===== src/rtl/rfic_ctrl_out_monitor.sv =====
// AD9361 CTRL_OUT observer: synchronizes and glitch-filters the status pins,
// then queues each masked change as a {timestamp, state} event in a FWFT FIFO.
module rfic_ctrl_out_monitor #(
    parameter int WIDTH         = 8,
    parameter int TS_WIDTH      = 24,
    parameter int FIFO_DEPTH    = 16,
    parameter int FILTER_CYCLES = 2
) (
    input  logic                          clk,
    input  logic                          resetn,
    input  logic [WIDTH-1:0]              ctrl_out_in,
    input  logic                          enable,
    input  logic [WIDTH-1:0]              mask,
    input  logic [$clog2(FIFO_DEPTH):0]   irq_thresh,
    output logic                          ev_valid,
    input  logic                          ev_ready,
    output logic [TS_WIDTH+WIDTH-1:0]     ev_data,
    output logic [$clog2(FIFO_DEPTH):0]   ev_count,
    output logic [WIDTH-1:0]              state_filt,
    output logic                          overflow,
    input  logic                          overflow_clr,
    output logic [7:0]                    drop_cnt,
    output logic                          irq
);
    localparam int AW = $clog2(FIFO_DEPTH);
    localparam int CW = AW + 1;
    localparam int DW = TS_WIDTH + WIDTH;
    localparam logic [3:0]    FILT  = 4'(FILTER_CYCLES);
    localparam logic [CW-1:0] DEPTH = CW'(FIFO_DEPTH);

    (* ASYNC_REG = "TRUE" *) logic [WIDTH-1:0] sync1_q;
    (* ASYNC_REG = "TRUE" *) logic [WIDTH-1:0] sync2_q;

    logic [WIDTH-1:0]    cand_q, cand_d;
    logic [3:0]          cnt_q, cnt_d;
    logic [WIDTH-1:0]    filt_q, filt_d;
    logic                upd, ev_hit;
    logic [TS_WIDTH-1:0] ts_q;
    logic                pend_q;
    logic [DW-1:0]       pend_data_q;

    logic [DW-1:0]       mem [FIFO_DEPTH];
    logic [AW-1:0]       wr_ptr_q, wr_ptr_d, rd_ptr_q, rd_ptr_d;
    logic [CW-1:0]       count_q, count_d, remaining;
    logic                ev_valid_q, ev_valid_d;
    logic [DW-1:0]       ev_data_q, ev_data_d;
    logic                pop, full, push, drop;
    logic                overflow_q, overflow_d;
    logic [7:0]          drop_cnt_q, drop_cnt_d;
    logic                irq_q, irq_d;

    always_ff @(posedge clk or negedge resetn) begin
        if (!resetn) begin
            sync1_q <= '0;
            sync2_q <= '0;
        end else begin
            sync1_q <= ctrl_out_in;
            sync2_q <= sync1_q;
        end
    end

    // A candidate is promoted once it has been seen FILTER_CYCLES clocks in a row.
    always_comb begin
        cand_d = cand_q;
        cnt_d  = cnt_q;
        filt_d = filt_q;
        if (sync2_q != cand_q) begin
            cand_d = sync2_q;
            cnt_d  = 4'd1;
        end else if (cnt_q < FILT) begin
            cnt_d = cnt_q + 4'd1;
        end
        upd    = (cnt_q >= FILT) && (cand_q != filt_q);
        ev_hit = upd && enable && (((cand_q ^ filt_q) & mask) != '0);
        if (upd) begin
            filt_d = cand_q;
        end
    end

    always_comb begin
        pop       = ev_valid_q & ev_ready;
        full      = (count_q == DEPTH);
        push      = pend_q & (~full | pop);
        drop      = pend_q & full & ~pop;
        count_d   = count_q + CW'(push) - CW'(pop);
        rd_ptr_d  = rd_ptr_q + AW'(pop);
        wr_ptr_d  = wr_ptr_q + AW'(push);
        remaining = count_q - CW'(pop);
        ev_valid_d = (count_d != '0);
        ev_data_d  = ev_data_q;
        // Head register refills from the RAM, or straight from the push when the FIFO drains.
        if (remaining == '0) begin
            if (push) begin
                ev_data_d = pend_data_q;
            end
        end else begin
            ev_data_d = mem[rd_ptr_d];
        end
    end

    always_comb begin
        overflow_d = overflow_q;
        drop_cnt_d = drop_cnt_q;
        if (overflow_clr) begin
            overflow_d = 1'b0;
            drop_cnt_d = 8'd0;
        end
        if (drop) begin
            overflow_d = 1'b1;
            if (overflow_clr) begin
                drop_cnt_d = 8'd1;
            end else if (drop_cnt_q != 8'hFF) begin
                drop_cnt_d = drop_cnt_q + 8'd1;
            end
        end
        irq_d = overflow_q | ((irq_thresh != '0) && (count_q >= irq_thresh));
    end

    always_ff @(posedge clk or negedge resetn) begin
        if (!resetn) begin
            cand_q      <= '0;
            cnt_q       <= '0;
            filt_q      <= '0;
            ts_q        <= '0;
            pend_q      <= 1'b0;
            pend_data_q <= '0;
            wr_ptr_q    <= '0;
            rd_ptr_q    <= '0;
            count_q     <= '0;
            ev_valid_q  <= 1'b0;
            ev_data_q   <= '0;
            overflow_q  <= 1'b0;
            drop_cnt_q  <= '0;
            irq_q       <= 1'b0;
        end else begin
            cand_q      <= cand_d;
            cnt_q       <= cnt_d;
            filt_q      <= filt_d;
            ts_q        <= ts_q + TS_WIDTH'(1);
            pend_q      <= ev_hit;
            // Stamp with the time of the first cycle showing the new filtered state.
            pend_data_q <= {ts_q + TS_WIDTH'(1), cand_q};
            wr_ptr_q    <= wr_ptr_d;
            rd_ptr_q    <= rd_ptr_d;
            count_q     <= count_d;
            ev_valid_q  <= ev_valid_d;
            ev_data_q   <= ev_data_d;
            overflow_q  <= overflow_d;
            drop_cnt_q  <= drop_cnt_d;
            irq_q       <= irq_d;
        end
    end

    always_ff @(posedge clk) begin
        if (push) begin
            mem[wr_ptr_q] <= pend_data_q;
        end
    end

    assign ev_valid   = ev_valid_q;
    assign ev_data    = ev_data_q;
    assign ev_count   = count_q;
    assign state_filt = filt_q;
    assign overflow   = overflow_q;
    assign drop_cnt   = drop_cnt_q;
    assign irq        = irq_q;

endmodule


===== config.mk =====
export PLATFORM = asap7
export DESIGN_NAME = rfic_ctrl_out_monitor
export DESIGN_NICKNAME = d
export VERILOG_FILES = /design/src/rtl/rfic_ctrl_out_monitor.sv
export SDC_FILE = /design/constraint.sdc
export NUM_CORES = 1
export LEC_CHECK = 0
export ABC_AREA = 1
export ABC_CLOCK_PERIOD_IN_PS = 777
export BUFFER_PORTS_ARGS = -buffer_cell BUFx2_ASAP7_75t_R
export CORE_MARGIN = 1
export CORE_UTILIZATION = 45
export CORNER = BC
export CTS_BUF_LIST = BUFx2_ASAP7_75t_R BUFx4_ASAP7_75t_R BUFx8_ASAP7_75t_R
export CTS_CLUSTER_SIZE = 28
export DETAILED_ROUTE_END_ITERATION = 8
export GPL_TIMING_DRIVEN = 0
export PLACE_DENSITY = 0.59
export SLEW_MARGIN = 20
export SYNTH_ARGS = -nofsm -noshare
export SYNTH_HDL_FRONTEND = slang
export SYNTH_SLANG_ARGS = --single-unit

===== constraint.sdc =====
# times in ps, capacitances in fF
create_clock -name clk -period 777 [get_ports clk]
set_input_delay 38.85 -clock clk [delete_from_list [all_inputs] [get_ports clk]]
set_output_delay 38.85 -clock clk [all_outputs]
set_load 1 [all_outputs]

### Yosys cells after proc, flatten, opt, wreduce, memory -nomap -nowiden

Memory sizes are Yosys's and may differ from the RTL's.
Cells that the tools add are included.

| word-level totals | value |
|---|---|
| flip-flop bits (word level) | 149 |
| bits in writable memories | 512 |
| input bits | 26 |
| output and inout port bits | 56 |
| memories | 1 |

| operators by class | value |
|---|---|
| add/subtract/negate cells | 8 |
| $lt $le $gt $ge | 3 |
| eq/ne operators | 5 |
| muxes and demuxes | 12 |
| bitwise operators | 10 |
| reduce and logical (&&, ||, !) cells | 10 |

Memories:

| name | words | width | read ports | clocked after memory_dff | wr ports | RTL line | text |
|---|---|---|---|---|---|---|---|
| mem | 16 | 32 | 1 | 0 | 1 | 42 | `logic [DW-1:0] mem [FIFO_DEPTH];` |

Operators by type and width:

| operator | count |
|---|---|
| $mux 32 | 2 |
| $mux 8 | 4 |
| $add 24x1->24 const B | 1 |
| $ne 8x8->1 | 2 |
| $reduce_bool 5->1 | 2 |
| $sub 5x1->5 | 2 |
| $add 4x1->4 | 2 |
| $add 8x1->8 const B | 1 |
| $and 8x8->8 | 1 |
| $mux 4 | 2 |
| $ne 8x8->1 const B | 1 |
| $reduce_bool 8->1 | 1 |
| $xor 8x8->8 | 1 |
| $add 5x1->5 | 1 |
| $eq 5x5->1 const B | 1 |
| $ge 5x5->1 | 1 |
| $logic_not 5->1 | 1 |
| $add 4x1->4 const B | 1 |
| $and 1x1->1 | 4 |
| $ge 4x2->1 const B | 1 |
| $logic_and 1x1->1 | 4 |
| $lt 4x2->1 const B | 1 |
| $mux 1 | 4 |
| $reduce_bool 2->1 | 2 |
| 3 further kinds | 5 |

### Logic depth before layout (Yosys ltp)

Gate-level depths: netlist of the first run.

| logic depth | value |
|---|---|
| depth in word-level cells | 7 |
| mapped depth | 15 |
| mapped depth without buffers | 14 |

### Worst setup path after synthesis of the first run

No wires, ideal clock.

| timing path | value |
|---|---|
| path type | register to register |
| start | register count_q[1] (netlist: ev_count[1]) |
| end | register ev_valid_q (netlist: ev_valid) |
| data arrival time | 297.6 ps |
| data required time | 762.1 ps |
| setup slack | 464.4 ps |
| stages on the path, launching flop included | 15 |
| buffers on the path | 1 |
| cells stage by stage | DFFASRHQNx1 -> INVx1 -> OR3x1 -> OA21x2 -> BUFx4f -> XOR2x2 -> NOR2x1 -> FAx1 -> INVx1 -> AND2x2 -> AO21x1 -> XOR2x2 -> NOR2x1 -> AND3x1 -> NAND2x1 |

| between the ends | value |
|---|---|
| cells in the longest elaborated chain, start to end | 7 |

RTL lines:

| what | RTL line | text |
|---|---|---|
| from (decl) | 44 | `logic [CW-1:0] count_q, count_d, remaining;` |
| from (signal assigned) | 145 | `count_q <= count_d;` |
| $eq 5x5->1 | 82 | `full = (count_q == DEPTH);` |
| $not 1->1 | 83 | `push = pend_q & (~full \| pop);` |
| $or 1x1->1 | 83 |  |
| $and 1x1->1 | 83 |  |
| $add 5x1->5 (*) | 85 | `count_d = count_q + CW'(push) - CW'(pop);` |
| $sub 5x1->5 (*) | 85 |  |
| named net count_d[3] | 44 |  |
| $reduce_bool 5->1 (*) | 89 | `ev_valid_d = (count_d != '0);` |
| named net ev_valid_d | 45 | `logic ev_valid_q, ev_valid_d;` |
| to (signal assigned) | 146 | `ev_valid_q <= ev_valid_d;` |
| to (decl) | 45 |  |

Mark *: on every way through the listed nets, which the timed path passes. The rest lies on a longest branch.
A chain may end at the register's enable or synchronous reset.

### Worst setup path in the final report of the first run

| timing path | value |
|---|---|
| start | register ev_valid_q (netlist: ev_valid) |
| end | register ev_data_q[28] (netlist: ev_data[28]) |

| between the ends | value |
|---|---|
| cells in the longest elaborated chain, start to end | 4 |
| elaborated cells on any way between the ends | 9 |

RTL lines:

| what | RTL line | text |
|---|---|---|
| $and 1x1->1 (*) | 81 | `pop = ev_valid_q & ev_ready;` |
| $add 4x1->4 (tied with other cells) | 86 | `rd_ptr_d = rd_ptr_q + AW'(pop);` |
| $mem_v2 16x32 (tied with other cells) | - |  |
| $mux 32 or $ne 2x2->1 (tied branches) | - |  |
| to (signal assigned) | 147 | `ev_data_q <= ev_data_d;` |
| to (decl) | 46 | `logic [DW-1:0] ev_data_q, ev_data_d;` |

Every way passes the cells marked *; elsewhere a longest branch is shown, timed or not.

==> reports/summary.txt, run 1 <==
Run status: finished clean
Die Wd: 34.0 µm
Share of the synthesized area in the top cell type: 0.324
#FFs+latches synth: 637
Pwr/cell area: 9830 nW/µm²
DR vias: 30,600
Dpl cell area: 481 µm²
Initial Util: 0.453
Worst slack, placed: 441 ps
Layout area overhead: 9.65%
Relative slew slack: 0.551
Later-pin clock latency in the skew report: 72 ps
Post-DR wirelength/cell: 2.62 µm
Global-route wire length before repair: 15.9 mm
CTS Sinks: 637
I/O pin total: 82
Hold path depth: 5
Area of the multi-input gates: 235 µm²
CTS Buf Count: 77
Post-route clock skew: 5.31 ps
Tightest Pin Transition: 144 ps
DRT antenna net count: 0
MaxCap Viol Count: 0
Synth cell types: 36
CP required: 833 ps
Hold Crit Start: mask[3]
Leak Pwr: 325 nW
Total grt overflow: 0
GRT Total Usage: 0.111
Final Util: 0.496
Crit path max fanout: 10
Cell accounting for the most synthesized area: DFFHQNx1
Worst setup slack after layout: 437 ps
Top_reg_cell synth: DFFHQNx1
# fillers: 5,289
DR pass1 iterations: 4
M3 wire length: 5.19 mm
Detailed Place HPWL: 8.17 mm
Power, Total: 4.96 mW
Design area: 505 µm²
Reg2Reg Capture Point: ev_data[28]
Worst Hold Endpoint: pend_q
Cell area after synthesis: 460 µm²
Iter 0 DRT Violations: 412
Placed insts: 3,906
RR Startpoint: ev_valid
CP Data Arrival Time: 396 ps
Top-count cell post-synth: NAND2x1
M4 wire len: 600 µm
Final Hold Viols: 0
Rows: 118
Post-detailed-route DRC marker count: 0
Fin nets: 3,762
Ys async rst share: 0.196
Reg clk slew, reported paths: 11 ps
Root buffer cell: BUFx8
VDD IR max: 4.46 mV
Final wirelength: 10.7 mm
Via count of the first global-routing pass: 27,900
H-Tree Depth: 3
Synth area leaders: DFFHQNx1, OA21x2, NAND2x1
Die Y: 34.0 µm
Min Clock Period, post-route: 340 ps
Largest net degree at the start of global routing: 59
M2 wire length: 4.62 mm
CP Capture Type: register
Reg2reg setup slack: 437 ps
Commonest cells in the netlist: NAND2x1, OA21x2, NOR2x1
Die ar.: 1150 µm²
Share of layout cells above drive strength 1: 0.307
Post-route setup TNS: 0 ps
CTS tree: built
Via-to-Cell Ratio: 7.49
Deepest clock path buffer count: 3
Port Buf Inserts: 80
Sequential cell area: 197 µm²
Final Wtd Congestion: 0.562
Register area share after synthesis: 0.427
Tightest Hold Check Type: input pin to register
Finished Layout Cells: 4,089
Crit path launch type: register
RSZ-0062 raised after global routing: false
Final setup viols: 0
Crit path kind: register to register
Final slew viol count: 0
Core Area: 1020 µm²
Yosys warnings: 1
Number of diodes: 0
Hold WS: 8.01 ps
F_max: 2940 MHz
Synth Instances: 3,404
Tcrit/Tclk final: 0.437
Mapped Avg Cell Area: 0.135 µm²
Worst-case reg-to-reg path depth: 10
==> power breakdown <==
group | switching [mW] | total (mW) | internal (mW)
logic | 1.70 | 2.52 | 0.819
clock network | 0.462 | 1.10 | 0.640
registers | 0.0532 | 1.34 | 1.29
==> cell type report <==
type | count | area share
sequential | 637 | 0.390
tap | 296 | 0.0171
multi-input combinational | 2333 | 0.465
clock inverter | 14 | 0.00182
clock buffer | 123 | 0.0388
buffer | 259 | 0.0421
tie | 125 | 0.0108
inverter | 174 | 0.0152
timing repair buffer | 128 | 0.0195
==> worst max-delay path, cell delays in order (launching register included) <==
cell         delay, ps
DFFASRHQNx1         49
NOR2x1              30
NAND2x1             46
NAND2x1             51
BUFx3               36
BUFx2               33
NOR2x1              14
OAI21x1             10
NAND3x1             13
AOI21x1             14
AOI21x1             12
==> state kept, by name, indices dropped and copies added (netlist names), 5 cells and up <==
name and count:
mem 512, sync2_q 8, drop_cnt 8, pend_data_q 32, ev_count 5, sync1_q 8
state_filt 8, ev_data 32, cand_q 8
==> kinds of logic (layout without fill, tap and decap cells) <==
kind of cell / Yosys count / count (layout) / synth area share
buf+inv: 433 / 698 / 0.0628
simple gates: 1200 / 1200 / 0.237
fa+ha+maj: 1 / 1 / 0.000443
xor+xnor: 44 / 44 / 0.0153
compound gates: 1088 / 1088 / 0.258
flops: 637 / 637 / 0.427
other cells: 1 / 125 / 0.0000950
==> placed cells by master (no fill, tap or decap), drive strengths merged, types with 4 or more instances in the layout <==
master	count
XOR2	42
TIEHI	125
DFFHQN	512
AND3	21
AO21	22
AOI22	4
NOR2	527
AND2	8
OA211	19
NAND3	37
OR4	4
NAND2	597
AOI21	229
BUF	510
DFFASRHQN	125
OA21	549
INV	188
OAI21	260
==> per-layer routing <==
layer,part of all wire,global-route usage
M2,0.43,0.273
M3,0.49,0.225
M4,0.056,0.0195
M5,0.027,0.0213
M6,0,0
M7,0,0
==> worst max-delay path by stage <==
stage,from,to,cells after the start
after floorplan,ev_count[1],ev_valid,14
after global placement,ev_ready,ev_data[26],12
after detailed placement,ev_ready,ev_data[26],12
after CTS,ev_count[1],ev_valid,14
after global routing,ev_valid,ev_data[27],10
final,ev_valid,ev_data[28],10
==> timing repair <==
item	CTS	global route
gates resized for setup	0	0
hold buffers	46	0
setup buffers	0	0
hold endpoints to repair	42	0
No activity file was read; power rests on OpenSTA's default activity.
==> inputs of run 2 (changes only) <==
--- a/config.mk
+++ b/config.mk
@@ -6,7 +6,7 @@
 export NUM_CORES = 1
 export LEC_CHECK = 0
 export ABC_AREA = 1
-export ABC_CLOCK_PERIOD_IN_PS = 777
+export ABC_CLOCK_PERIOD_IN_PS = 285
 export BUFFER_PORTS_ARGS = -buffer_cell BUFx2_ASAP7_75t_R
 export CORE_MARGIN = 1
 export CORE_UTILIZATION = 45
@@ -15,7 +15,7 @@
 export CTS_CLUSTER_SIZE = 28
 export DETAILED_ROUTE_END_ITERATION = 8
 export GPL_TIMING_DRIVEN = 0
-export PLACE_DENSITY = 0.59
+export PLACE_DENSITY = 0.61
 export SLEW_MARGIN = 20
 export SYNTH_ARGS = -nofsm -noshare
 export SYNTH_HDL_FRONTEND = slang
==> constraint.sdc (replaced) <==
# times in ps, capacitances in fF
create_clock -name clk -period 285 [get_ports clk]
set_input_delay 14.25 -clock clk [delete_from_list [all_inputs] [get_ports clk]]
set_output_delay 14.25 -clock clk [all_outputs]
set_load 1 [all_outputs]
==> reports/summary.txt, run 2 (synthesized netlist as in run 1, its figures left out) <==
Crit path max-delay cell type: DFFASRHQNx1
Most frequent cells in the layout: NAND2x1, OA21x2, NOR2x1
CTS Buf Count: 77 (unchanged)
CP required: 342 ps (-491 ps)
DR pass1 iterations: 4 (unchanged)
Final Wtd Congestion: 0.587 (+4.4%)
CP Data Arrival Time: 339 ps (-56 ps)
Final slew viol count: 0 (unchanged)
Min Clock Period, post-route: 283 ps (-57.4 ps)
Pwr/cell area: 26,600 nW/µm² (+170%)
GRT Total Usage: 0.110 (-0.000847)
Critical path, cell by cell: INVx1, OR3x1, OA21x2, XOR2x2, NOR2x1, FAx1, INVx1, AND2x2, AO21x1, XOR2x2, NOR2x1, AND3x1, NAND2x1
Power, Total: 13.5 mW (+170%)
Die Y: 34.0 µm (unchanged)
Commonest non-fill, non-tap cell in the layout: NAND2x1
Worst-case reg-to-reg path depth: 13 (+3)
Hold WS: 9.15 ps (+1.14 ps)
Die ar.: 1150 µm² (unchanged)
Core Area: 1020 µm² (unchanged)
Max FFs per register: 512 (unchanged)
Reg2Reg Capture Point: ev_valid
Dpl cell area: 481 µm² (unchanged)
H-Tree Depth: 3 (unchanged)
# fillers: 5,533 (+4.6%)
Share of layout cells above drive strength 1: 0.317 (+0.0106)
Final Util: 0.500 (+0.00384)
Relative slew slack: 0.491 (-0.0604)
Initial Util: 0.453 (unchanged)
VDD IR max: 8.45 mV (+89%)
DR vias: 30,400 (-0.76%)
Post-detailed-route DRC marker count: 0 (unchanged)
Layout area overhead: 10.5%
Global-route wire length before repair: 15.7 mm (-1.2%)
Final Hold Viols: 0 (unchanged)
Root buffer cell: BUFx8
Crit path launch type: register
Tightest Pin Transition: 163 ps (+19.3 ps)
CTS Sinks: 637 (unchanged)
Post-route clock skew: 5.82 ps (+0.508 ps)
RR Startpoint: ev_count[1]
Crit path max fanout: 3 (-7)
Rows: 118 (unchanged)
Via count of the first global-routing pass: 27,100 (-2.9%)
Number of diodes: 0 (unchanged)
Deepest clock path buffer count: 3 (unchanged)
CP Capture Type: register
Finished Layout Cells: 4,142 (+1.3%)
Die Wd: 34.0 µm (unchanged)
Tcrit/Tclk final: 0.991 (+0.554)
I/O pin total: 82 (unchanged)
Reg2reg setup slack: 2 ps (-435 ps)
CTS tree: built
Later-pin clock latency in the skew report: 72 ps (about the same)
Total grt overflow: 0 (unchanged)
Post-route setup TNS: 0 ps (unchanged)
Run status: finished clean
Port Buf Inserts: 80 (unchanged)
Worst slack, placed: -50.7 ps (-491 ps)
Final setup viols: 0 (unchanged)
F_max: 3540 MHz (+20%)
RSZ-0062 raised after global routing: true
Crit path largest cell delay: 44 ps (-7 ps)
Via-to-Cell Ratio: 7.34 (-2.0%)
Reg clk slew, reported paths: 11 ps (about the same)
MaxCap Viol Count: 0 (unchanged)
Detailed Place HPWL: 7.84 mm (-4.0%)
Largest register by flop count: mem
Design area: 509 µm² (+0.77%)
Post-DR wirelength/cell: 2.56 µm (-2.0%)
Fin nets: 3,815 (+1.4%)
Leak Pwr: 328 nW (+0.87%)
Sequential cell area: 197 µm² (unchanged)
Tightest Hold Check Type: input pin to async pin
Crit path kind: register to register
Worst setup slack after layout: 2.46 ps (-435 ps)
Placed insts: 3,906 (unchanged)
DRT antenna net count: 0 (unchanged)
Iter 0 DRT Violations: 532 (+29%)
Largest net degree at the start of global routing: 49 (-17%)
Area of the multi-input gates: 235 µm² (+0.15%)
Final wirelength: 10.6 mm (-0.72%)
## run 2: cell types whose count changed in the layout (fill, tap and decap cells not counted), sizes merged
cell  delta
BUF     +53
## run 2: report_power, final
group          internal (mW)  leakage (nW)  switching, mW
Sequential              3.51          77.5          0.129
Combinational           2.35           235           4.70
Clock                   1.61          15.9           1.26
## run 2: how the worst max path moves through the flow
stage	from	endpoint	depth (start not counted)
2_1_floorplan	ev_count[1]	ev_valid	14
3_3_place_gp	ev_count[1]	ev_valid	14
3_5_place_dp	ev_count[1]	ev_valid	14
4_1_cts	ev_count[1]	ev_valid	14
5_1_grt	ev_count[1]	ev_valid	13
6_report	ev_count[1]	ev_valid	13
## run 2: critical path, delay by kind of cell (launching register included)
kind / cells / cell delay [ps]
XOR/XNOR: 2 / 53
AND/OR/NAND/NOR: 6 / 81
buffers and inverters: 2 / 24
flip-flops: 1 / 44
AO/OA/AOI/OAI: 2 / 38
adder cells (fa/ha/maj): 1 / 26
## run 2: layout make-up
| cell class | count | share of cell area |
|---|---|---|
| Clock buffer | 123 | 0.0361 |
| Buffer | 258 | 0.0427 |
| Clock inverter | 14 | 0.00172 |
| Inverter | 174 | 0.0151 |
| Tap cell | 296 | 0.0170 |
| Timing Repair Buffer | 182 | 0.0279 |
| Sequential cell | 637 | 0.387 |
| Tie cell | 125 | 0.0107 |
| Multi-Input combinational cell | 2333 | 0.462 |
## run 2: layer usage
layer	vias up	global-route usage	routed length, µm
M1	11700	-	-
M2	17400	0.276	4670
M3	1088	0.221	5110
M4	203	0.0193	607
M5	0	0.0185	232
M6	0	0	0
M7	-	0	0
## run 2: what timing repair did
action | in CTS | in global routing
cloned | 0 | 0
pin swaps | 8 | 9
resized for setup | 17 | 23
endpoints found under the hold margin | 98 | 0
setup endpoints to repair | 35 | 33
setup buffers | 15 | 8
hold buffers | 77 | 0
==> inputs of run 3 (changes only) <==
--- a/config.mk
+++ b/config.mk
@@ -9,13 +9,14 @@
 export ABC_CLOCK_PERIOD_IN_PS = 285
 export BUFFER_PORTS_ARGS = -buffer_cell BUFx2_ASAP7_75t_R
 export CORE_MARGIN = 1
-export CORE_UTILIZATION = 45
+export CORE_UTILIZATION = 25
 export CORNER = BC
 export CTS_BUF_LIST = BUFx2_ASAP7_75t_R BUFx4_ASAP7_75t_R BUFx8_ASAP7_75t_R
 export CTS_CLUSTER_SIZE = 28
 export DETAILED_ROUTE_END_ITERATION = 8
 export GPL_TIMING_DRIVEN = 0
-export PLACE_DENSITY = 0.61
+export PLACE_DENSITY = 0.38
+export SKIP_CTS_REPAIR_TIMING = 1
 export SLEW_MARGIN = 20
 export SYNTH_ARGS = -nofsm -noshare
 export SYNTH_HDL_FRONTEND = slang
==> constraint.sdc (replaced) <==
# times in ps, capacitances in fF
create_clock -name clk -period 285 [get_ports clk]
set_input_delay 14.25 -clock clk [delete_from_list [all_inputs] [get_ports clk]]
set_output_delay 14.25 -clock clk [all_outputs]
set_load 2 [all_outputs]
==> reports/summary.txt, run 3 (synthesized netlist as in run 1, its figures left out) <==
Area of the multi-input gates: 235 µm² (+0.16%)
Finished Layout Cells: 4,287 (+3.5%)
Later-pin clock latency in the skew report: 74 ps (+3 ps)
DR pass1 iterations: 4 (unchanged)
Psw: 6.33 mW (+4.0%)
Initial Util: 0.252 (-0.201)
CP required: 344 ps (+2 ps)
H-Tree Depth: 3 (unchanged)
Critical path's top delay family: simple AND/OR/NAND/NOR gates
Clock power frac: 0.228 (+0.016)
Crit path max fanout: 5 (+2)
Detailed Place HPWL: 9.57 mm (+22%)
Final setup viols: 12 (+12)
M4 usage: 0.0124 (-0.00691)
Tightest Pin Transition: 155 ps (-8.23 ps)
Comb pwr share: 0.512 (-0.008)
Reg clk slew, reported paths: 12 ps (about the same)
Fin nets: 3,852 (+0.97%)
Post-route setup TNS: -50.6 ps (-50.6 ps)
# fillers: 8,673 (+57%)
Sw Share: 0.450 (about the same)
Run status: complete, but fails checks
CTS Buf Count: 83 (+7.8%)
Largest register by flop count: mem
CTS Sinks: 637 (unchanged)
Worst slack, placed: -60.5 ps (-9.85 ps)
Post-DR wirelength/cell: 3.02 µm (+18%)
Tcrit/Tclk final: 1.07 (+0.0817)
Final slew viol count: 0 (unchanged)
CTS tree: built
P_int: 7.74 mW (+3.8%)
Core Area: 1830 µm² (+80%)
CP Data Arrival Time: 365 ps (+25 ps)
Layout area overhead: 12.5%
Seq pwr share: 0.260 (-0.008)
F_max: 3270 MHz (-7.6%)
I/O pin total: 82 (unchanged)
Rows: 158 (+34%)
Grt peak-use layer: M2
Die Y: 44.9 µm (+32%)
Min Clock Period, post-route: 306 ps (+23.3 ps)
Hold WS: 8.00 ps (-1.15 ps)
Final wirelength: 12.9 mm (+22%)
Crit path largest cell delay: 55 ps (+11 ps)
Critical path, cell by cell: INVx2, OR3x1, OA21x2, BUFx6f, XOR2x2, NOR2x1, FAx1, INVx1, AND2x2, AO21x1, XOR2x2, NOR2x1, AND3x1, NAND2x1
RSZ-0062 raised after global routing: true
Via count of the first global-routing pass: 26,900 (-0.42%)
Share of layout cells above drive strength 1: 0.325 (+0.00815)
Global-route wire length before repair: 18.0 mm (+15%)
Post-detailed-route DRC marker count: 0 (unchanged)
Port Buf Inserts: 80 (unchanged)
DRT antenna net count: 0 (unchanged)
Relative slew slack: 0.517 (+0.0257)
Commonest non-fill, non-tap cell in the layout: NAND2x1
DR vias: 30,700 (+1.1%)
Die ar.: 2020 µm² (+75%)
Crit path kind: register to register
Pwr/cell area: 27,200 nW/µm² (+2.1%)
Total grt overflow: 0 (unchanged)
Tightest Hold Check Type: input pin to register
Die Wd: 44.9 µm (+32%)
Iter 0 DRT Violations: 357 (-33%)
M2 Use GR: 0.198 (-0.0781)
Crit path launch type: register
GRT M3 Usage: 0.145 (-0.0764)
Root buffer cell: BUFx8
GRT Total Usage: 0.0751 (-0.0346)
Via-to-Cell Ratio: 7.17 (-2.3%)
Final Wtd Congestion: 0.543 (-7.6%)
Crit path max-delay cell type: DFFASRHQNx1
Number of diodes: 0 (unchanged)
Largest net degree at the start of global routing: 48 (-2.0%)
Placed insts: 4,006 (+2.6%)
Post-route clock skew: 4.71 ps (-1.10 ps)
Leak Pwr: 336 nW (+2.5%)
Sequential cell area: 197 µm² (unchanged)
Max FFs per register: 512 (unchanged)
Worst setup slack after layout: -20.8 ps (-23.3 ps)
Deepest clock path buffer count: 3 (unchanged)
Final Hold Viols: 0 (unchanged)
Failing checks: negative setup slack
CP Capture Type: register
Most frequent cells in the layout: NAND2x1, OA21x2, NOR2x1
Buf+Inv Stages, Crit Path: 3 (+1)
MaxCap Viol Count: 0 (unchanged)
VDD IR max: 8.17 mV (-3.3%)
[run 3: final cells by class]
type | count | share of cell area
Buffer | 259 | 0.0430
Tap cell | 396 | 0.0223
Sequential cell | 637 | 0.380
Tie cell | 125 | 0.0106
Timing Repair Buffer | 209 | 0.0320
Multi-Input combinational cell | 2336 | 0.455
Inverter | 174 | 0.0149
Clock buffer | 141 | 0.0415
Clock inverter | 10 | 0.00118
[run 3: worst paths after layout]
path | startpoint | to | slack (ps) | cells past startpoint
min in group asynchronous | resetn | ev_valid | 10 | 6
setup / recovery | ev_count[1] | ev_valid | -21 | 14
hold reg to reg | sync1_q[6] | sync2_q[6] | 31 | 1
setup reg to reg | ev_count[1] | ev_valid | -21 | 14
max in group asynchronous | resetn | pend_data_q[19] | 191 | 6
hold / removal | ev_ready | ev_count[1] | 8 | 7
[run 3: through the flow]
step | cell area, µm² | power [mW] | utilization
floorplan | 466 | 9.42 | -
global route | 518 | 14.7 | 0.283
finish | 518 | 14.1 | 0.283
CTS | 506 | 14.1 | 0.277
detailed placement | 484 | 11.0 | 0.264
global placement | 483 | 11.0 | 0.264
[run 3: routing by layer]
layer,vias to the layer above,wire [µm]
M4,207,409
M1,11800,-
M3,682,5970
M7,-,0
M2,18100,6290
M5,0,265
M6,0,0
[run 3: worst min-delay path, stage by stage]
cell and delay [ps]:
BUFx2 10, BUFx2 14, INVx1 8, NOR2x2 13
NAND2x1 12, FAx1 14, INVx1 9
[run 3: power groups by stage]
stage | Sequential [mW] | Combinational (mW) | Clock, mW
after floorplan | 3.71 | 5.71 | 0
after global placement | 3.78 | 7.18 | 0
after detailed placement | 3.77 | 7.19 | 0
after CTS | 3.67 | 7.20 | 3.27
after global routing | 3.67 | 7.67 | 3.40
final | 3.66 | 7.20 | 3.21
